**src/rtl/dmem_arb_pkg.sv**
```systemverilog
`default_nettype none
// ============================================================================
// Module : dmem_arb_pkg
// Brief  : Shared types and defaults for the data-memory port arbiter.
// Rev    : 1.0 - initial release
// ============================================================================
package dmem_arb_pkg;

    typedef enum logic [1:0] {
        OWN_NONE = 2'd0,
        OWN_M0   = 2'd1,
        OWN_M1   = 2'd2
    } owner_e;

    localparam int DEF_MAX_BURST = 4;

endpackage
`default_nettype wire

```
**src/rtl/rr_arb2.sv**
```systemverilog
`default_nettype none
// ============================================================================
// Module : rr_arb2
// Brief  : Two-way round-robin grant with bounded lock; computes next owner/burst.
// Rev    : 1.0 - initial release
// ============================================================================
module rr_arb2
    import dmem_arb_pkg::*;
#(
    parameter  int MAX_BURST = DEF_MAX_BURST,
    localparam int CNT_W     = $clog2(MAX_BURST + 1)
) (
    input  logic [1:0]       req_i,
    input  logic [1:0]       lock_i,
    input  logic [1:0]       owner_i,
    input  logic [CNT_W-1:0] burst_i,
    output logic [1:0]       gnt_o,
    output logic [1:0]       owner_d_o,
    output logic [CNT_W-1:0] burst_d_o
);

    localparam logic [CNT_W-1:0] C_MAX = CNT_W'(MAX_BURST);

    owner_e     w_owner;
    owner_e     w_new_owner;
    logic       w_hold0;
    logic       w_hold1;

    assign w_owner = owner_e'(owner_i);

    // A lock only counts for the requester that already owns the port.
    assign w_hold0 = (w_owner == OWN_M0) && lock_i[0] && (burst_i < C_MAX);
    assign w_hold1 = (w_owner == OWN_M1) && lock_i[1] && (burst_i < C_MAX);

    always_comb begin
        gnt_o = 2'b00;
        unique case (req_i)
            2'b01:   gnt_o = 2'b01;
            2'b10:   gnt_o = 2'b10;
            2'b11: begin
                if (w_hold0) begin
                    gnt_o = 2'b01;
                end else if (w_hold1) begin
                    gnt_o = 2'b10;
                end else if (w_owner == OWN_M0) begin
                    gnt_o = 2'b10;
                end else begin
                    gnt_o = 2'b01;
                end
            end
            default: gnt_o = 2'b00;
        endcase
    end

    always_comb begin
        owner_d_o   = owner_i;
        burst_d_o   = '0;
        w_new_owner = gnt_o[0] ? OWN_M0 : OWN_M1;
        if (gnt_o != 2'b00) begin
            if (w_new_owner == w_owner) begin
                burst_d_o = (burst_i == C_MAX) ? burst_i : burst_i + CNT_W'(1);
            end else begin
                owner_d_o = w_new_owner;
                burst_d_o = CNT_W'(1);
            end
        end
    end

endmodule
`default_nettype wire

```
**src/rtl/dmem_arbiter.sv**
```systemverilog
`default_nettype none
// ============================================================================
// Module : dmem_arbiter
// Brief  : Shares one data-memory port between the CPU (m0) and a loader (m1).
// Rev    : 1.0 - initial release
// ============================================================================
module dmem_arbiter
    import dmem_arb_pkg::*;
#(
    parameter  int BITNESS   = 32,
    parameter  int MAX_BURST = DEF_MAX_BURST,
    localparam int CNT_W     = $clog2(MAX_BURST + 1)
) (
    input  logic               clk_i,
    input  logic               rst_i,
    input  logic               m0_req_i,
    input  logic               m0_lock_i,
    input  logic               m0_we_i,
    input  logic [BITNESS-1:0] m0_addr_i,
    input  logic [BITNESS-1:0] m0_wdata_i,
    input  logic [2:0]         m0_funct3_i,
    output logic               m0_gnt_o,
    output logic               m0_rvalid_o,
    output logic [BITNESS-1:0] m0_rdata_o,
    input  logic               m1_req_i,
    input  logic               m1_lock_i,
    input  logic               m1_we_i,
    input  logic [BITNESS-1:0] m1_addr_i,
    input  logic [BITNESS-1:0] m1_wdata_i,
    input  logic [2:0]         m1_funct3_i,
    output logic               m1_gnt_o,
    output logic               m1_rvalid_o,
    output logic [BITNESS-1:0] m1_rdata_o,
    output logic               mem_we_o,
    output logic [BITNESS-1:0] mem_addr_o,
    output logic [BITNESS-1:0] mem_wdata_o,
    output logic [2:0]         mem_funct3_o,
    input  logic [BITNESS-1:0] mem_rdata_i,
    output logic               cpu_stall_o
);

    logic [1:0]         owner_q;
    logic [1:0]         owner_d;
    logic [CNT_W-1:0]   burst_q;
    logic [CNT_W-1:0]   burst_d;
    logic               rvalid0_q;
    logic               rvalid0_d;
    logic               rvalid1_q;
    logic               rvalid1_d;
    logic [BITNESS-1:0] rdata_q;
    logic [BITNESS-1:0] rdata_d;

    logic [1:0]         w_req;
    logic [1:0]         w_gnt;

    // Requests are masked during reset so no access (and no write) is issued.
    assign w_req = {m1_req_i, m0_req_i} & {2{~rst_i}};

    rr_arb2 #(
        .MAX_BURST (MAX_BURST)
    ) u_rr_arb2 (
        .req_i     (w_req),
        .lock_i    ({m1_lock_i, m0_lock_i}),
        .owner_i   (owner_q),
        .burst_i   (burst_q),
        .gnt_o     (w_gnt),
        .owner_d_o (owner_d),
        .burst_d_o (burst_d)
    );

    always_comb begin
        mem_we_o     = 1'b0;
        mem_addr_o   = '0;
        mem_wdata_o  = '0;
        mem_funct3_o = 3'b000;
        if (w_gnt[0]) begin
            mem_we_o     = m0_we_i;
            mem_addr_o   = m0_addr_i;
            mem_wdata_o  = m0_wdata_i;
            mem_funct3_o = m0_funct3_i;
        end else if (w_gnt[1]) begin
            mem_we_o     = m1_we_i;
            mem_addr_o   = m1_addr_i;
            mem_wdata_o  = m1_wdata_i;
            mem_funct3_o = m1_funct3_i;
        end
    end

    assign rvalid0_d = w_gnt[0] & ~m0_we_i;
    assign rvalid1_d = w_gnt[1] & ~m1_we_i;
    assign rdata_d   = (rvalid0_d | rvalid1_d) ? mem_rdata_i : rdata_q;

    always_ff @(posedge clk_i or posedge rst_i) begin
        if (rst_i) begin
            owner_q   <= OWN_NONE;
            burst_q   <= '0;
            rvalid0_q <= 1'b0;
            rvalid1_q <= 1'b0;
            rdata_q   <= '0;
        end else begin
            owner_q   <= owner_d;
            burst_q   <= burst_d;
            rvalid0_q <= rvalid0_d;
            rvalid1_q <= rvalid1_d;
            rdata_q   <= rdata_d;
        end
    end

    assign m0_gnt_o    = w_gnt[0];
    assign m1_gnt_o    = w_gnt[1];
    assign m0_rvalid_o = rvalid0_q;
    assign m1_rvalid_o = rvalid1_q;
    assign m0_rdata_o  = rdata_q;
    assign m1_rdata_o  = rdata_q;
    assign cpu_stall_o = m0_req_i & ~w_gnt[0];

endmodule
`default_nettype wire
```
**config.mk**
```make
export PLATFORM = asap7
export DESIGN_NAME = dmem_arbiter
export DESIGN_NICKNAME = d
export VERILOG_FILES = /design/src/rtl/dmem_arb_pkg.sv /design/src/rtl/rr_arb2.sv /design/src/rtl/dmem_arbiter.sv
export SDC_FILE = /design/constraint.sdc
export NUM_CORES = 1
export LEC_CHECK = 0
export ABC_CLOCK_PERIOD_IN_PS = 280
export BUFFER_PORTS_ARGS = -buffer_cell BUFx2_ASAP7_75t_R
export CORE_ASPECT_RATIO = 1.1
export CORE_MARGIN = 1.5
export CORE_UTILIZATION = 35
export CORNER = TC
export CTS_BUF_LIST = BUFx16f_ASAP7_75t_R
export CTS_CLUSTER_DIAMETER = 15
export DETAILED_ROUTE_END_ITERATION = 16
export GPL_TIMING_DRIVEN = 0
export PLACE_DENSITY = 0.9
export SLEW_MARGIN = 40
export SYNTH_ARGS = -nofsm -noshare
export SYNTH_HDL_FRONTEND = slang
export SYNTH_SLANG_ARGS = --single-unit
```
**constraint.sdc**
```tcl
# times in ps, capacitances in fF
create_clock -name clk_i -period 280 [get_ports clk_i]
set_input_delay 28 -clock clk_i [delete_from_list [all_inputs] [get_ports clk_i]]
set_output_delay 28 -clock clk_i [all_outputs]
set_load 5 [all_outputs]
```
# ---- Word level (Yosys, flattened, before mapping)
# Index checks and enable logic that the tools add are counted.
dict set report word_totals {
  reg_bits 39
  output_inout_bits 137
  elab_cells 47
  in_bits 174
}
dict set report op_classes {
  magnitude_cmp 1
  bitwise 10
  n_reduce_logical 6
  muxes 16
  n_eq_ne 8
  n_addsub 1
}
# operator n
set op_table {}
lappend op_table {{$mux W32} 4}
lappend op_table {{$mux W3} 5}
lappend op_table {{$mux W2} 4}
lappend op_table {{$eq A2 B2 Y1 const B} 3}
lappend op_table {{$pmux W2 S3} 1}
lappend op_table {{$not A1 Y1} 5}
lappend op_table {{$eq A2 B1 Y1 const B} 2}
lappend op_table {{$logic_and A1 B1 Y1} 4}
lappend op_table {{$add A3 B1 Y3 const B} 1}
lappend op_table {{$and A1 B1 Y1} 3}
lappend op_table {{$eq A3 B3 Y1 const B} 1}
lappend op_table {{$lt A3 B3 Y1 const B} 1}
lappend op_table {{$ne A3 B3 Y1 const B} 1}
lappend op_table {{$and A2 B2 Y2} 1}
lappend op_table {{$eq A2 B2 Y1} 1}
lappend op_table {{$mux W1} 2}
lappend op_table {{$reduce_and A2 Y1} 1}
lappend op_table {{$reduce_bool A2 Y1} 1}
lappend op_table {{$or A1 B1 Y1} 1}

# ---- Logic depth before layout (Yosys ltp)
# Gate-level depths: netlist of the first run.
dict set report logic_depth {
  word_depth 10
  mapped_depth 7
  mapped_depth_nobuf 6
}

# ---- By module
# Synthesis of the first run repeated with hierarchy kept, for this count alone.
dict set report unflattened {
  hier_cells 315
  area_unflattened_um2 44.513
}
# mod seq_area_each_um2 area_each_um2 cells_each instances
set by_module_without_submodules {}
lappend by_module_without_submodules {dmem_arbiter 14.784 41.757 287 1}
lappend by_module_without_submodules {rr_arb2 0.000 2.756 28 1}

# ---- Worst setup path after synthesis of the first run
# No wires, ideal clock.
dict set report synth_timing {
  kind {in2out}
  start {input port rst_i}
  end {output port mem_addr_o[24]}
  n_path_buf 1
  cell_stages 6
  arrival_time_ps 297.1
  setup_slack_ps -45.1
  t_required_ps 252.0
  path_cell_list {INVx2 > AND2x2 > OA211x2 > NOR2x1 > BUFx2 > AO22x1}
}
dict set report synth_via {
  elab_cells_between_ends 8
  cone_classes {eq/ne: 3; mux: 3; bitwise: 2}
}
# item line_no
set synth_rtl {}
lappend synth_rtl {{from (decl)} dmem_arbiter.sv:15} ;# input logic rst_i,
lappend synth_rtl {{$not A1 Y1 (*)} dmem_arbiter.sv:57} ;# assign w_req = {m1_req_i, m0_req_i} & {2{~rst_i}};
lappend synth_rtl {{$and A2 B2 Y2 (*)} dmem_arbiter.sv:57}
lappend synth_rtl {{$eq A2 B2 Y1 or $eq A2 B1 Y1 (tied branches)} rr_arb2.sv:37} ;# unique case (req_i)
lappend synth_rtl {{$pmux W2 S3 (*)} rr_arb2.sv:37}
lappend synth_rtl {{net m0_gnt_o} dmem_arbiter.sv:22} ;# output logic m0_gnt_o,
lappend synth_rtl {{$mux W32 (*)} dmem_arbiter.sv:76} ;# if (w_gnt[0]) begin
lappend synth_rtl {{to (decl)} dmem_arbiter.sv:35} ;# output logic [BITNESS-1:0] mem_addr_o,
# The timed path passes the listed nets; every way through them passes the cells marked *.

# ---- Final worst setup path of the first run
dict set report layout_timing {
  start {register owner_q[1]}
  end {output port mem_addr_o[20]}
}
dict set report layout_via {
  elab_chain_cells 8
  elab_cells_between_ends 12
  cone_classes {eq/ne: 2; mux: 6; reduce/logical: 4}
}
# item line_no
set layout_lines {}
lappend layout_lines {{from (decl)} dmem_arbiter.sv:42} ;# logic [1:0] owner_q;
lappend layout_lines {{from (signal assigned)} dmem_arbiter.sv:101} ;# owner_q <= owner_d;
lappend layout_lines {{$eq A2 B2 Y1} rr_arb2.sv:33} ;# assign w_hold1 = (w_owner == OWN_M1) && lock_i[1] && (burst_i < C_MAX);
lappend layout_lines {{$logic_and A1 B1 Y1 (2 in series)} rr_arb2.sv:33}
lappend layout_lines {{$mux W2} rr_arb2.sv:43} ;# end else if (w_hold1) begin
lappend layout_lines {{$mux W2 (*)} rr_arb2.sv:41} ;# if (w_hold0) begin
lappend layout_lines {{$pmux W2 S3 (*)} rr_arb2.sv:37}
lappend layout_lines {{$mux W32} dmem_arbiter.sv:81} ;# end else if (w_gnt[1]) begin
lappend layout_lines {{$mux W32 (*)} dmem_arbiter.sv:76}
# Mark *: on every way between the ends. The rest lies on a longest branch, timed or not.

==> qor.yml, run 1 <==
synthesis:
  ys_warn_count: 1
  synth_area_um2: 38.97
  ys_seq_area_share_pct: 37.93
  netlist_instances: 297
  synth_top_area_share_pct: 37.93
  synth_area_leaders: "DFFASRHQNx1 (38%), AO22x1 (20%), BUFx2 (9.0%)"
  ys_types: 26
  syn_avg_cell_area_um2: 0.1312
  synth-seq-cells: 39
  yosys.area.top_type: "DFFASRHQNx1"
timing:
  fin_crit_sh_pct: 124.3
  tns_ps: -5844
  fin_crit_ps: 348.1
  whs_ps: 9.644
  rsz0062_at_grt: "true"
  worst_pin_slew_ps: 127.4
  hold_viol_final: 0
  fin_worst_skew_ps: 1.767
  report.final.slew_viol_count: 0
  maxSlewHeadroom_pct: 60.20
  fmax_mhz: 2873
  fin_ws_ps: -68.11
  setup-violations-final: 104
floorplan:
  die-area_um2: 183.7
  num_rows: 40
  die_y_um: 14.07
  core-area_um2: 108.5
  start_util_pct: 35.93
  die_x_um: 13.06
  io_pins: 311
placed_design:
  port_buffers: 310
  placed_cells: 725
  placed_area_um2: 66.02
  hpwl_um: 1554
  place.gp.congestion: 0.5664
power:
  pwr-share-comb_pct: 57.5
  power.share.clock_pct: 21.7
  p_seq_share_pct: 20.7
  sw_frac_of_total_pct: 40.97
  p_per_area_nw_per_um2: 12670
  ir_drop_v: 0.004361
  power.switching_uw: 372.3
  internal-power_uw: 536.3
  p_leak_nw: 63.21
critical_path:
  worstPathArrival_ps: 320
  cp_slowest_cell: "DFFASRHQNx1"
  slowest_delay_ps: 62
  required_ps: 252
  start_kind: "flip-flop"
  path_max_fanout: 7
  crit_path_frequent_cell: "BUFx6f"
  crit_type: "reg -> out"
  cp_cell_sequence: "INVx2 > OR4x1 > OA211x2 > OR2x6 > BUFx12f > BUFx6f > AO22x2 > BUFx6f"
  setup.worst_path.end_class: "primary output"
routing:
  drtAntennaViolNets: 0
  first_pass_iters: 4
  wl_m2_um: 497
  drc: 0
  vias: 4729
  route.m3.wl_um: 777
  wl_um: 1825
  avgRoutedWirePerCell_um: 2.450
  routed_via_density: 6.348
  m4_length_um: 337
  drt_iter0_markers: 82
cells_and_area:
  final_cells: 745
  n_antenna_cell: 0
  final_nets: 839
  drive_gt1_share_pct: 67.52
  syn2layout_area_growth_pct: 83.99
  fillers: 527
  final_cell_area_um2: 71.70
clock_tree:
  clockBufferDepth: 2
  htreeDepth: 2
  clock-sinks: 39
  root_buffer: "BUFx16f"
  clock_latency_ps: 39
  tritoncts: "done"
  cts_made_buffers: 5
  clkTransAtPathRegs_ps: 11
grt:
  grt_pass1_wl_um: 2596
  globalRoute.totalOverflow: 0
  grt_max_degree: 44
  track_usage_pct: 11.32
  grt_pass1_vias: 4592
run_status:
  violations: "setup timing"
  status: "finished, violations left"
min_path:
  hold_path_class: "in -> reg"
flow_run:
  maxCapViolCount: 0
[critical path: cells and delay by family, from the launching register on]
| family | cells | cell delay [ps] |
|---|---|---|
| AO/OA/AOI/OAI | 2 | 71 |
| buffers and inverters | 4 | 72 |
| flip-flops | 1 | 62 |
| AND/OR/NAND/NOR | 2 | 72 |
[path summary, 6_finish.rpt]
kind	start	to	slack [ps]	depth (start not counted)
worst max register to register	owner_q[1]	m0_rdata_o[4]	-48	8
worst min-delay path	mem_rdata_i[10]	m0_rdata_o[10]	10	2
worst min register to register	owner_q[1]	owner_q[1]	78	2
max in group asynchronous	rst_i	m0_rdata_o[3]	232	2
min in group asynchronous	rst_i	m0_rdata_o[16]	17	2
worst max-delay path	owner_q[1]	mem_addr_o[20]	-68	8
[metrics by stage]
| stage | util, % | worst slack [ps] | total power [mW] |
|---|---|---|---|
| floorplan | - | -20.20 | 0.5232 |
| global placement | 60.86 | -69.34 | 0.6813 |
| detailed placement | 60.86 | -73.34 | 0.6881 |
| CTS | 65.97 | -64.62 | 0.9112 |
| global route | 66.10 | -76.78 | 0.9350 |
| finish | 66.10 | -68.11 | 0.9087 |
[metal layers]
metal	GRT usage [%]	vias up	part of all wire (%)
M7	0	-	0
M6	0	0	0
M5	5.833	0	12
M4	6.878	193	18
M3	21.76	534	43
M2	21.46	2295	27
M1	-	1707	-
[registers in the layout (all words and copies together), names as in the netlist]
signal       flops
burst_q          3
m0_rdata_o      32
m0_rvalid_o      1
m1_rvalid_o      1
owner_q          2
[power by group through the flow]
stage,Combinational [mW],Clock [mW],Sequential [mW]
2_1_floorplan,0.334,0,0.189
3_3_place_gp,0.491,0,0.190
3_5_place_dp,0.497,0,0.191
4_1_cts,0.524,0.198,0.189
5_1_grt,0.541,0.204,0.190
6_report,0.523,0.198,0.188
[layout by cell type (no fill, tap or decap), types with 4 or more instances in the layout]
cell type / Yosys / layout
AO21x1: 5 / 5
BUFx12f: 0 / 4
BUFx2: 48 / 291
INVx1: 42 / 41
INVx2: 3 / 4
DFFASRHQNx1: 39 / 39
AO22x2: 10 / 19
AO21x2: 30 / 30
TIEHIx1: 1 / 39
BUFx6f: 6 / 26
BUFx3: 1 / 56
AND3x1: 34 / 34
BUFx16f: 0 / 5
AO22x1: 58 / 49
[what timing repair did]
item	CTS	global route
hold buffers	0	0
cloned	6	0
setup buffers	6	2
pin swaps	34	3
endpoints found under the setup margin	106	108
gates resized for setup	109	1
[cell families (layout without fill, tap and decap cells)]
| family | after synthesis | after routing | share of synthesized area (%) |
|---|---|---|---|
| other cells | 1 | 39 | 0.1122 |
| buf+inv | 100 | 430 | 16.61 |
| simple gates | 46 | 46 | 10.62 |
| xor+xnor | 1 | 1 | 0.4115 |
| flops | 39 | 39 | 37.93 |
| compound gates | 110 | 110 | 34.31 |
[synthesized netlist by cell type (all sizes together)]
library cell	n
AO22	68
BUF	55
INV	45
DFFASRHQN	39
AO21	35
AND3	34
AND2	2
AND4	2
AOI21	2
NAND2	2
NOR2	2
OA211	2
OAI21	2
OR3	2
OA21	1
OR2	1
OR4	1
TIEHI	1
XOR2	1
[final cells by class]
| cell class | count | area [um^2] | share of cell area (%) |
|---|---|---|---|
| repair buffers | 323 | 25.60 | 35.71 |
| multi-input cells | 157 | 18.01 | 25.11 |
| flip-flops and latches | 39 | 14.78 | 20.62 |
| plain buffers | 55 | 5.453 | 7.605 |
| well taps | 80 | 2.333 | 3.253 |
| inverters | 45 | 2.041 | 2.847 |
| tie cells | 39 | 1.706 | 2.379 |
| clock buffers | 5 | 1.604 | 2.237 |
| clock inverters | 2 | 0.1750 | 0.2440 |
Note: power is estimated with default switching activity, not from simulation.
==> run 2, diff against run 1 <==
--- a/config.mk
+++ b/config.mk
@@ -5,17 +5,18 @@
 export SDC_FILE = /design/constraint.sdc
 export NUM_CORES = 1
 export LEC_CHECK = 0
+export ABC_AREA = 1
 export ABC_CLOCK_PERIOD_IN_PS = 280
 export BUFFER_PORTS_ARGS = -buffer_cell BUFx2_ASAP7_75t_R
 export CORE_ASPECT_RATIO = 1.1
-export CORE_MARGIN = 1.5
-export CORE_UTILIZATION = 35
+export CORE_MARGIN = 1
+export CORE_UTILIZATION = 37
 export CORNER = TC
 export CTS_BUF_LIST = BUFx16f_ASAP7_75t_R
 export CTS_CLUSTER_DIAMETER = 15
 export DETAILED_ROUTE_END_ITERATION = 16
 export GPL_TIMING_DRIVEN = 0
-export PLACE_DENSITY = 0.9
+export PLACE_DENSITY = 0.89
 export SLEW_MARGIN = 40
 export SYNTH_ARGS = -nofsm -noshare
 export SYNTH_HDL_FRONTEND = slang
==> qor.yml, run 2 <==
cells_and_area:
  syn2layout_area_growth_pct: 96.28
  final_nets: 931
  layout_commonest_cell: "BUFx2"
  fillers: 508
  largest_reg_flops: 32
  n_antenna_cell: 0
  drive_gt1_share_pct: 67.81
  final_cells: 844
  layout_common_cells: "BUFx2 (271), BUFx6f (72), BUFx3 (64)"
timing:
  fin_ws_ps: -52.17
  fin_worst_skew_ps: 1.874
  worst_pin_slew_ps: 136.6
  fin_crit_ps: 332.2
  fmax_mhz: 3010
  rsz0062_at_grt: "true"
  maxSlewHeadroom_pct: 57.32
  setup-violations-final: 110
  report.final.slew_viol_count: 0
  fin_crit_sh_pct: 118.6
  tns_ps: -4600
  hold_viol_final: 0
synthesis:
  synth-seq-cells: 39
  yosys.area.top_type: "DFFASRHQNx1"
  ys_dominant_reg_cell: "DFFASRHQNx1"
  synth_area_leaders: "DFFASRHQNx1 (32%), AO22x1 (19%), NAND3x1 (11%)"
  netlist_instances: 346
  ys_types: 22
  synthArstFlopShare_pct: 100.0
  synth_top_area_share_pct: 31.98
  synth_area_um2: 46.23
  syn_avg_cell_area_um2: 0.1336
  yosys-top-cells-count: "AO22x1 (68), BUFx2 (49), INVx1 (42)"
  yosysMostFrequentCell: "AO22x1"
  ys_warn_count: 1
  ys_seq_area_share_pct: 31.98
power:
  sw_frac_of_total_pct: 45.48
  power.switching_uw: 692.6
  power.share.clock_pct: 12.8
  pwr-share-comb_pct: 70.9
  p_seq_share_pct: 16.3
  ir_drop_v: 0.009141
  internal-power_uw: 830.2
  p_per_area_nw_per_um2: 16780
  p_leak_nw: 87.97
clock_tree:
  tritoncts: "done"
  clock_latency_ps: 40
  cts_made_buffers: 5
  clkTransAtPathRegs_ps: 11
  hold_buffers: 0
  root_buffer: "BUFx16f"
  clockBufferDepth: 2
  clock-sinks: 39
  htreeDepth: 2
floorplan:
  core-area_um2: 122.9
  start_util_pct: 37.62
  die-area_um2: 173.7
  num_rows: 43
  die_x_um: 12.66
  io_pins: 311
  die_y_um: 13.72
critical_path:
  cp_top_family: "buffers and inverters"
  required_ps: 252
  crit_type: "reg -> out"
  path_max_fanout: 6
  setup.worst_path.end_class: "primary output"
  crit_path_frequent_cell: "BUFx6f"
  critical_path_buf_inv_count: 5
  cp_slowest_cell: "DFFASRHQNx1"
  slowest_delay_ps: 67
  worstPathArrival_ps: 304
  start_kind: "flip-flop"
  cp_cell_sequence: "INVx2 > BUFx6f > NOR2x2 > AOI21x1 > OAI21x1 > BUFx3 > BUFx6f > AO22x2 > BUFx6f"
placed_design:
  hpwl_um: 1428
  place.gp.congestion: 0.6561
  placed_cells: 780
  port_buffers: 310
routing:
  routed_via_density: 6.361
  drtAntennaViolNets: 0
  drc: 0
  wl_um: 2014
  first_pass_iters: 5
  top_layer: "M5"
  wl_m2_um: 605
  drt_iter0_markers: 60
  route.m3.wl_um: 965
  avgRoutedWirePerCell_um: 2.386
  vias: 5369
  m4_length_um: 319
run_status:
  violations: "setup timing"
  status: "finished, violations left"
flow_run:
  maxCapViolCount: 0
grt:
  track_usage_pct: 12.27
  grt_pass1_vias: 5006
  globalRoute.totalOverflow: 0
  grt_pass1_wl_um: 2756
  grt_max_degree: 42
min_path:
  hold_path_class: "in -> reg"
==> run 2: cell types whose count changed after synthesis, sizes merged, moves of 3 or more <==
cell   change
NAND3     +33
AO21      -34
AOI21      +3
NOR2       +5
NAND2     +41
BUF        +3
OAI21     +37
AND3      -34
==> run 2: per-layer routing <==
layer	track usage, %	vias up
M4	6.311	145
M3	23.69	553
M5	4.909	0
M7	0	-
M2	25.38	2756
M1	-	1915
M6	0	0
==> run 2: power groups by stage <==
stage	Clock [mW]	Combinational [mW]	Sequential, mW
final	0.195	1.08	0.248
after global routing	0.201	1.11	0.251
after CTS	0.196	0.945	0.250
after detailed placement	0	0.847	0.255
after global placement	0	0.839	0.254
after floorplan	0	0.602	0.252
==> run 2: kinds of logic after synthesis <==
family / synth area share [%]
compound gates: 30.59
simple gates: 21.85
other cells: 0.09461
xor+xnor: 0.6938
buf+inv: 14.79
flops: 31.98
==> run 2: final cells by class <==
| class | count | area, um^2 | area share, % |
|---|---|---|---|
| tap | 86 | 2.508 | 2.763 |
| clock buffer | 5 | 1.604 | 1.767 |
| tie | 39 | 1.706 | 1.880 |
| clock inverter | 3 | 0.1895 | 0.2089 |
| buffer | 58 | 6.648 | 7.326 |
| sequential | 39 | 14.78 | 16.29 |
| timing repair buffer | 364 | 32.85 | 36.20 |
| inverter | 47 | 2.216 | 2.442 |
| multi-input combinational | 203 | 28.24 | 31.12 |
==> run 2: what timing repair did <==
item,4_1_cts,5_1_grt
hold endpoints to repair,0,0
cloned,8,8
setup buffers,22,19
pin swaps,10,54
gates resized for setup,132,175
setup endpoints to repair,108,110
==> run 2: final timing paths <==
kind | start | slack (ps) | end | cells after the start
worst max-delay path | owner_q[0] | -52 | mem_addr_o[14] | 9
worst min-delay path | mem_rdata_i[5] | 3 | m0_rdata_o[5] | 3
worst max register to register | owner_q[0] | -49 | m0_rdata_o[2] | 12
worst min register to register | burst_q[0] | 79 | burst_q[0] | 2
max in group asynchronous | rst_i | 223 | m0_rdata_o[26] | 2
min in group asynchronous | rst_i | 18 | m0_rdata_o[3] | 2
==> run 2: through the flow <==
| step | area, um^2 | power (mW) | util, % | hold slack [ps] | setup WS (ps) |
|---|---|---|---|---|---|
| 3_5_place_dp | 73.79 | 1.102 | 60.05 | 47.16 | -61.30 |
| 3_3_place_gp | 73.79 | 1.092 | 60.05 | 46.67 | -48.93 |
| 6_report | 90.75 | 1.523 | 73.85 | 2.628 | -52.17 |
| 2_1_floorplan | 48.68 | 0.8531 | - | 27.82 | -7.570 |
| 4_1_cts | 81.40 | 1.391 | 66.24 | 2.235 | -56.47 |
| 5_1_grt | 90.75 | 1.565 | 73.85 | 3.021 | -61.38 |
==> run 2: worst min-delay path, cell delays in order <==
cell	delay, ps
BUFx2	16
OAI21x1	6
NAND2x1	6
==> run 3, diff against run 2 <==
--- a/config.mk
+++ b/config.mk
@@ -8,15 +8,17 @@
 export ABC_AREA = 1
 export ABC_CLOCK_PERIOD_IN_PS = 280
 export BUFFER_PORTS_ARGS = -buffer_cell BUFx2_ASAP7_75t_R
+export CELL_PAD_IN_SITES_DETAIL_PLACEMENT = 0
+export CELL_PAD_IN_SITES_GLOBAL_PLACEMENT = 1
 export CORE_ASPECT_RATIO = 1.1
-export CORE_MARGIN = 1
-export CORE_UTILIZATION = 37
+export CORE_MARGIN = 0.5
+export CORE_UTILIZATION = 26
 export CORNER = TC
 export CTS_BUF_LIST = BUFx16f_ASAP7_75t_R
 export CTS_CLUSTER_DIAMETER = 15
 export DETAILED_ROUTE_END_ITERATION = 16
 export GPL_TIMING_DRIVEN = 0
-export PLACE_DENSITY = 0.89
+export PLACE_DENSITY = 0.81
 export SLEW_MARGIN = 40
 export SYNTH_ARGS = -nofsm -noshare
 export SYNTH_HDL_FRONTEND = slang
==> qor.yml, run 3 (synthesis gave the netlist of run 2 again) <==
run_status:
  status: "finished, violations left"
  violations: "setup timing"
clock_tree:
  clkTransAtPathRegs_ps: 12
  clockBufferDepth: 2
  clock_latency_ps: 40
  tritoncts: "done"
  root_buffer: "BUFx16f"
  cts_made_buffers: 5
  clock-sinks: 39
  htreeDepth: 2
timing:
  hold_viol_final: 0
  whs_ps: 1.880
  setup-violations-final: 106
  worst_pin_slew_ps: 151.3
  fmax_mhz: 2972
  maxSlewHeadroom_pct: 52.73
  report.final.slew_viol_count: 0
  fin_worst_skew_ps: 1.573
  rsz0062_at_grt: "true"
  fin_crit_sh_pct: 120.2
  fin_crit_ps: 336.5
  fin_ws_ps: -56.51
floorplan:
  die-area_um2: 205.5
  start_util_pct: 26.57
  io_pins: 311
  core-area_um2: 174.0
  die_x_um: 13.71
  die_y_um: 14.99
  num_rows: 51
critical_path:
  r2r-end: "m0_rdata_o[31]"
  path_max_fanout: 10
  setup.worst_path.end_class: "primary output"
  cp_slowest_cell: "DFFASRHQNx1"
  required_ps: 252
  crit_type: "reg -> out"
  crit_path_frequent_cell: "BUFx2"
  r2r_start: "owner_q[0]"
  rr_worst_depth: 10
  worstPathArrival_ps: 309
  r2r_setup_slack_ps: -40
  start_kind: "flip-flop"
  cp_cell_sequence: "INVx2 > NOR2x1 > AOI21x1 > OAI21x1 > BUFx2 > AO22x1 > BUFx2"
  slowest_delay_ps: 75
min_path:
  min_to: "m0_rdata_o[19]"
  hold_path_class: "in -> reg"
  hp-start: "mem_rdata_i[19]"
  whs_path_depth: 3
placed_design:
  placed_cells: 796
  hpwl_um: 1304
  place.gp.congestion: 0.6058
  port_buffers: 310
grt:
  grt_pass1_wl_um: 2582
  grt_max_degree: 42
  globalRoute.totalOverflow: 0
  track_usage_pct: 9.825
  grt_pass1_vias: 4949
cells_and_area:
  syn2layout_area_growth_pct: 84.14
  final_cells: 836
  layout_commonest_cell: "BUFx2"
  drive_gt1_share_pct: 61.99
  largest_reg_flops: 32
  fillers: 894
  final_nets: 907
  n_antenna_cell: 0
  layout_common_cells: "BUFx2 (297), BUFx6f (47), BUFx3 (44)"
power:
  ir_drop_v: 0.004577
  p_per_area_nw_per_um2: 16670
  power_mw: 1.420
  p_leak_nw: 77.59
routing:
  routed_via_density: 6.020
  drtAntennaViolNets: 0
  vias: 5033
  wl_um: 1703
  first_pass_iters: 4
  drt_iter0_markers: 149
  drc: 0
  avgRoutedWirePerCell_um: 2.037
flow_run:
  maxCapViolCount: 0
-- run 3: cell count changes in the layout (fill, tap and decap cells not counted), sizes merged --
cell,delta
OAI21,-1
BUF,-22
AOI21,-1
-- run 3: what timing repair did --
action                     4_1_cts  5_1_grt
setup endpoints to repair      106      110
gates resized for setup        176       12
pin swaps                       35       18
setup buffers                   15        7
hold buffers                     0        0
gates cloned                    10        0
-- run 3: how the worst max path moves through the flow --
| stage | from | slack [ps] | endpoint |
|---|---|---|---|
| global placement | rst_i | -54 | m0_rdata_o[4] |
| CTS | owner_q[1] | -61 | mem_addr_o[21] |
| global route | owner_q[0] | -67 | mem_addr_o[13] |
| floorplan | owner_q[1] | -8 | mem_addr_o[23] |
| finish | owner_q[0] | -57 | mem_wdata_o[22] |
| detailed placement | rst_i | -58 | m0_rdata_o[6] |
-- run 3: stage by stage --
step / TNS (ps) / setup slack, ps / instance area, um^2 / util [%]
finish: -4691 / -56.51 / 85.13 / 48.93
CTS: -5006 / -60.57 / 83.63 / 48.06
global route: -5979 / -67.32 / 85.13 / 48.93
detailed placement: -4760 / -58.25 / 74.26 / 42.68
global placement: -4485 / -53.75 / 74.26 / 42.68
floorplan: -278.0 / -7.570 / 48.68 / -
-- run 3: power by group --
group	total [mW]	internal [mW]	switching [mW]
clock network	0.202	0.128	0.0741
logic	0.969	0.414	0.555
registers	0.249	0.227	0.0222
-- run 3: critical path: cells and delay by family, from the launching register on --
kind            cells  cell delay, ps
buf+inv             3              90
simple gates        1              17
flops               1              75
compound gates      3              84
-- run 3: layout make-up --
cell class / instances / area [um^2] / area share [%]
Timing Repair Buffer: 342 / 29.35 / 34.48
Multi-Input combinational cell: 201 / 26.11 / 30.67
Sequential cell: 39 / 14.78 / 17.37
Buffer: 58 / 6.153 / 7.227
Tap cell: 102 / 2.974 / 3.494
Inverter: 47 / 2.216 / 2.603
Tie cell: 39 / 1.706 / 2.004
Clock buffer: 5 / 1.604 / 1.884
Clock inverter: 3 / 0.2333 / 0.2740
-- run 3: metal layers --
metal  up-vias  GRT usage, %  routed length (um)  part of all wire, %
M1        1874             -                   -                    -
M2        2562         20.03                 575                   34
M3         461         19.25                 794                   47
M4         136         4.858                 230                   14
M5           0         4.017                 102                  6.0
M6           0             0                   0                    0
M7           -             0                   0                    0
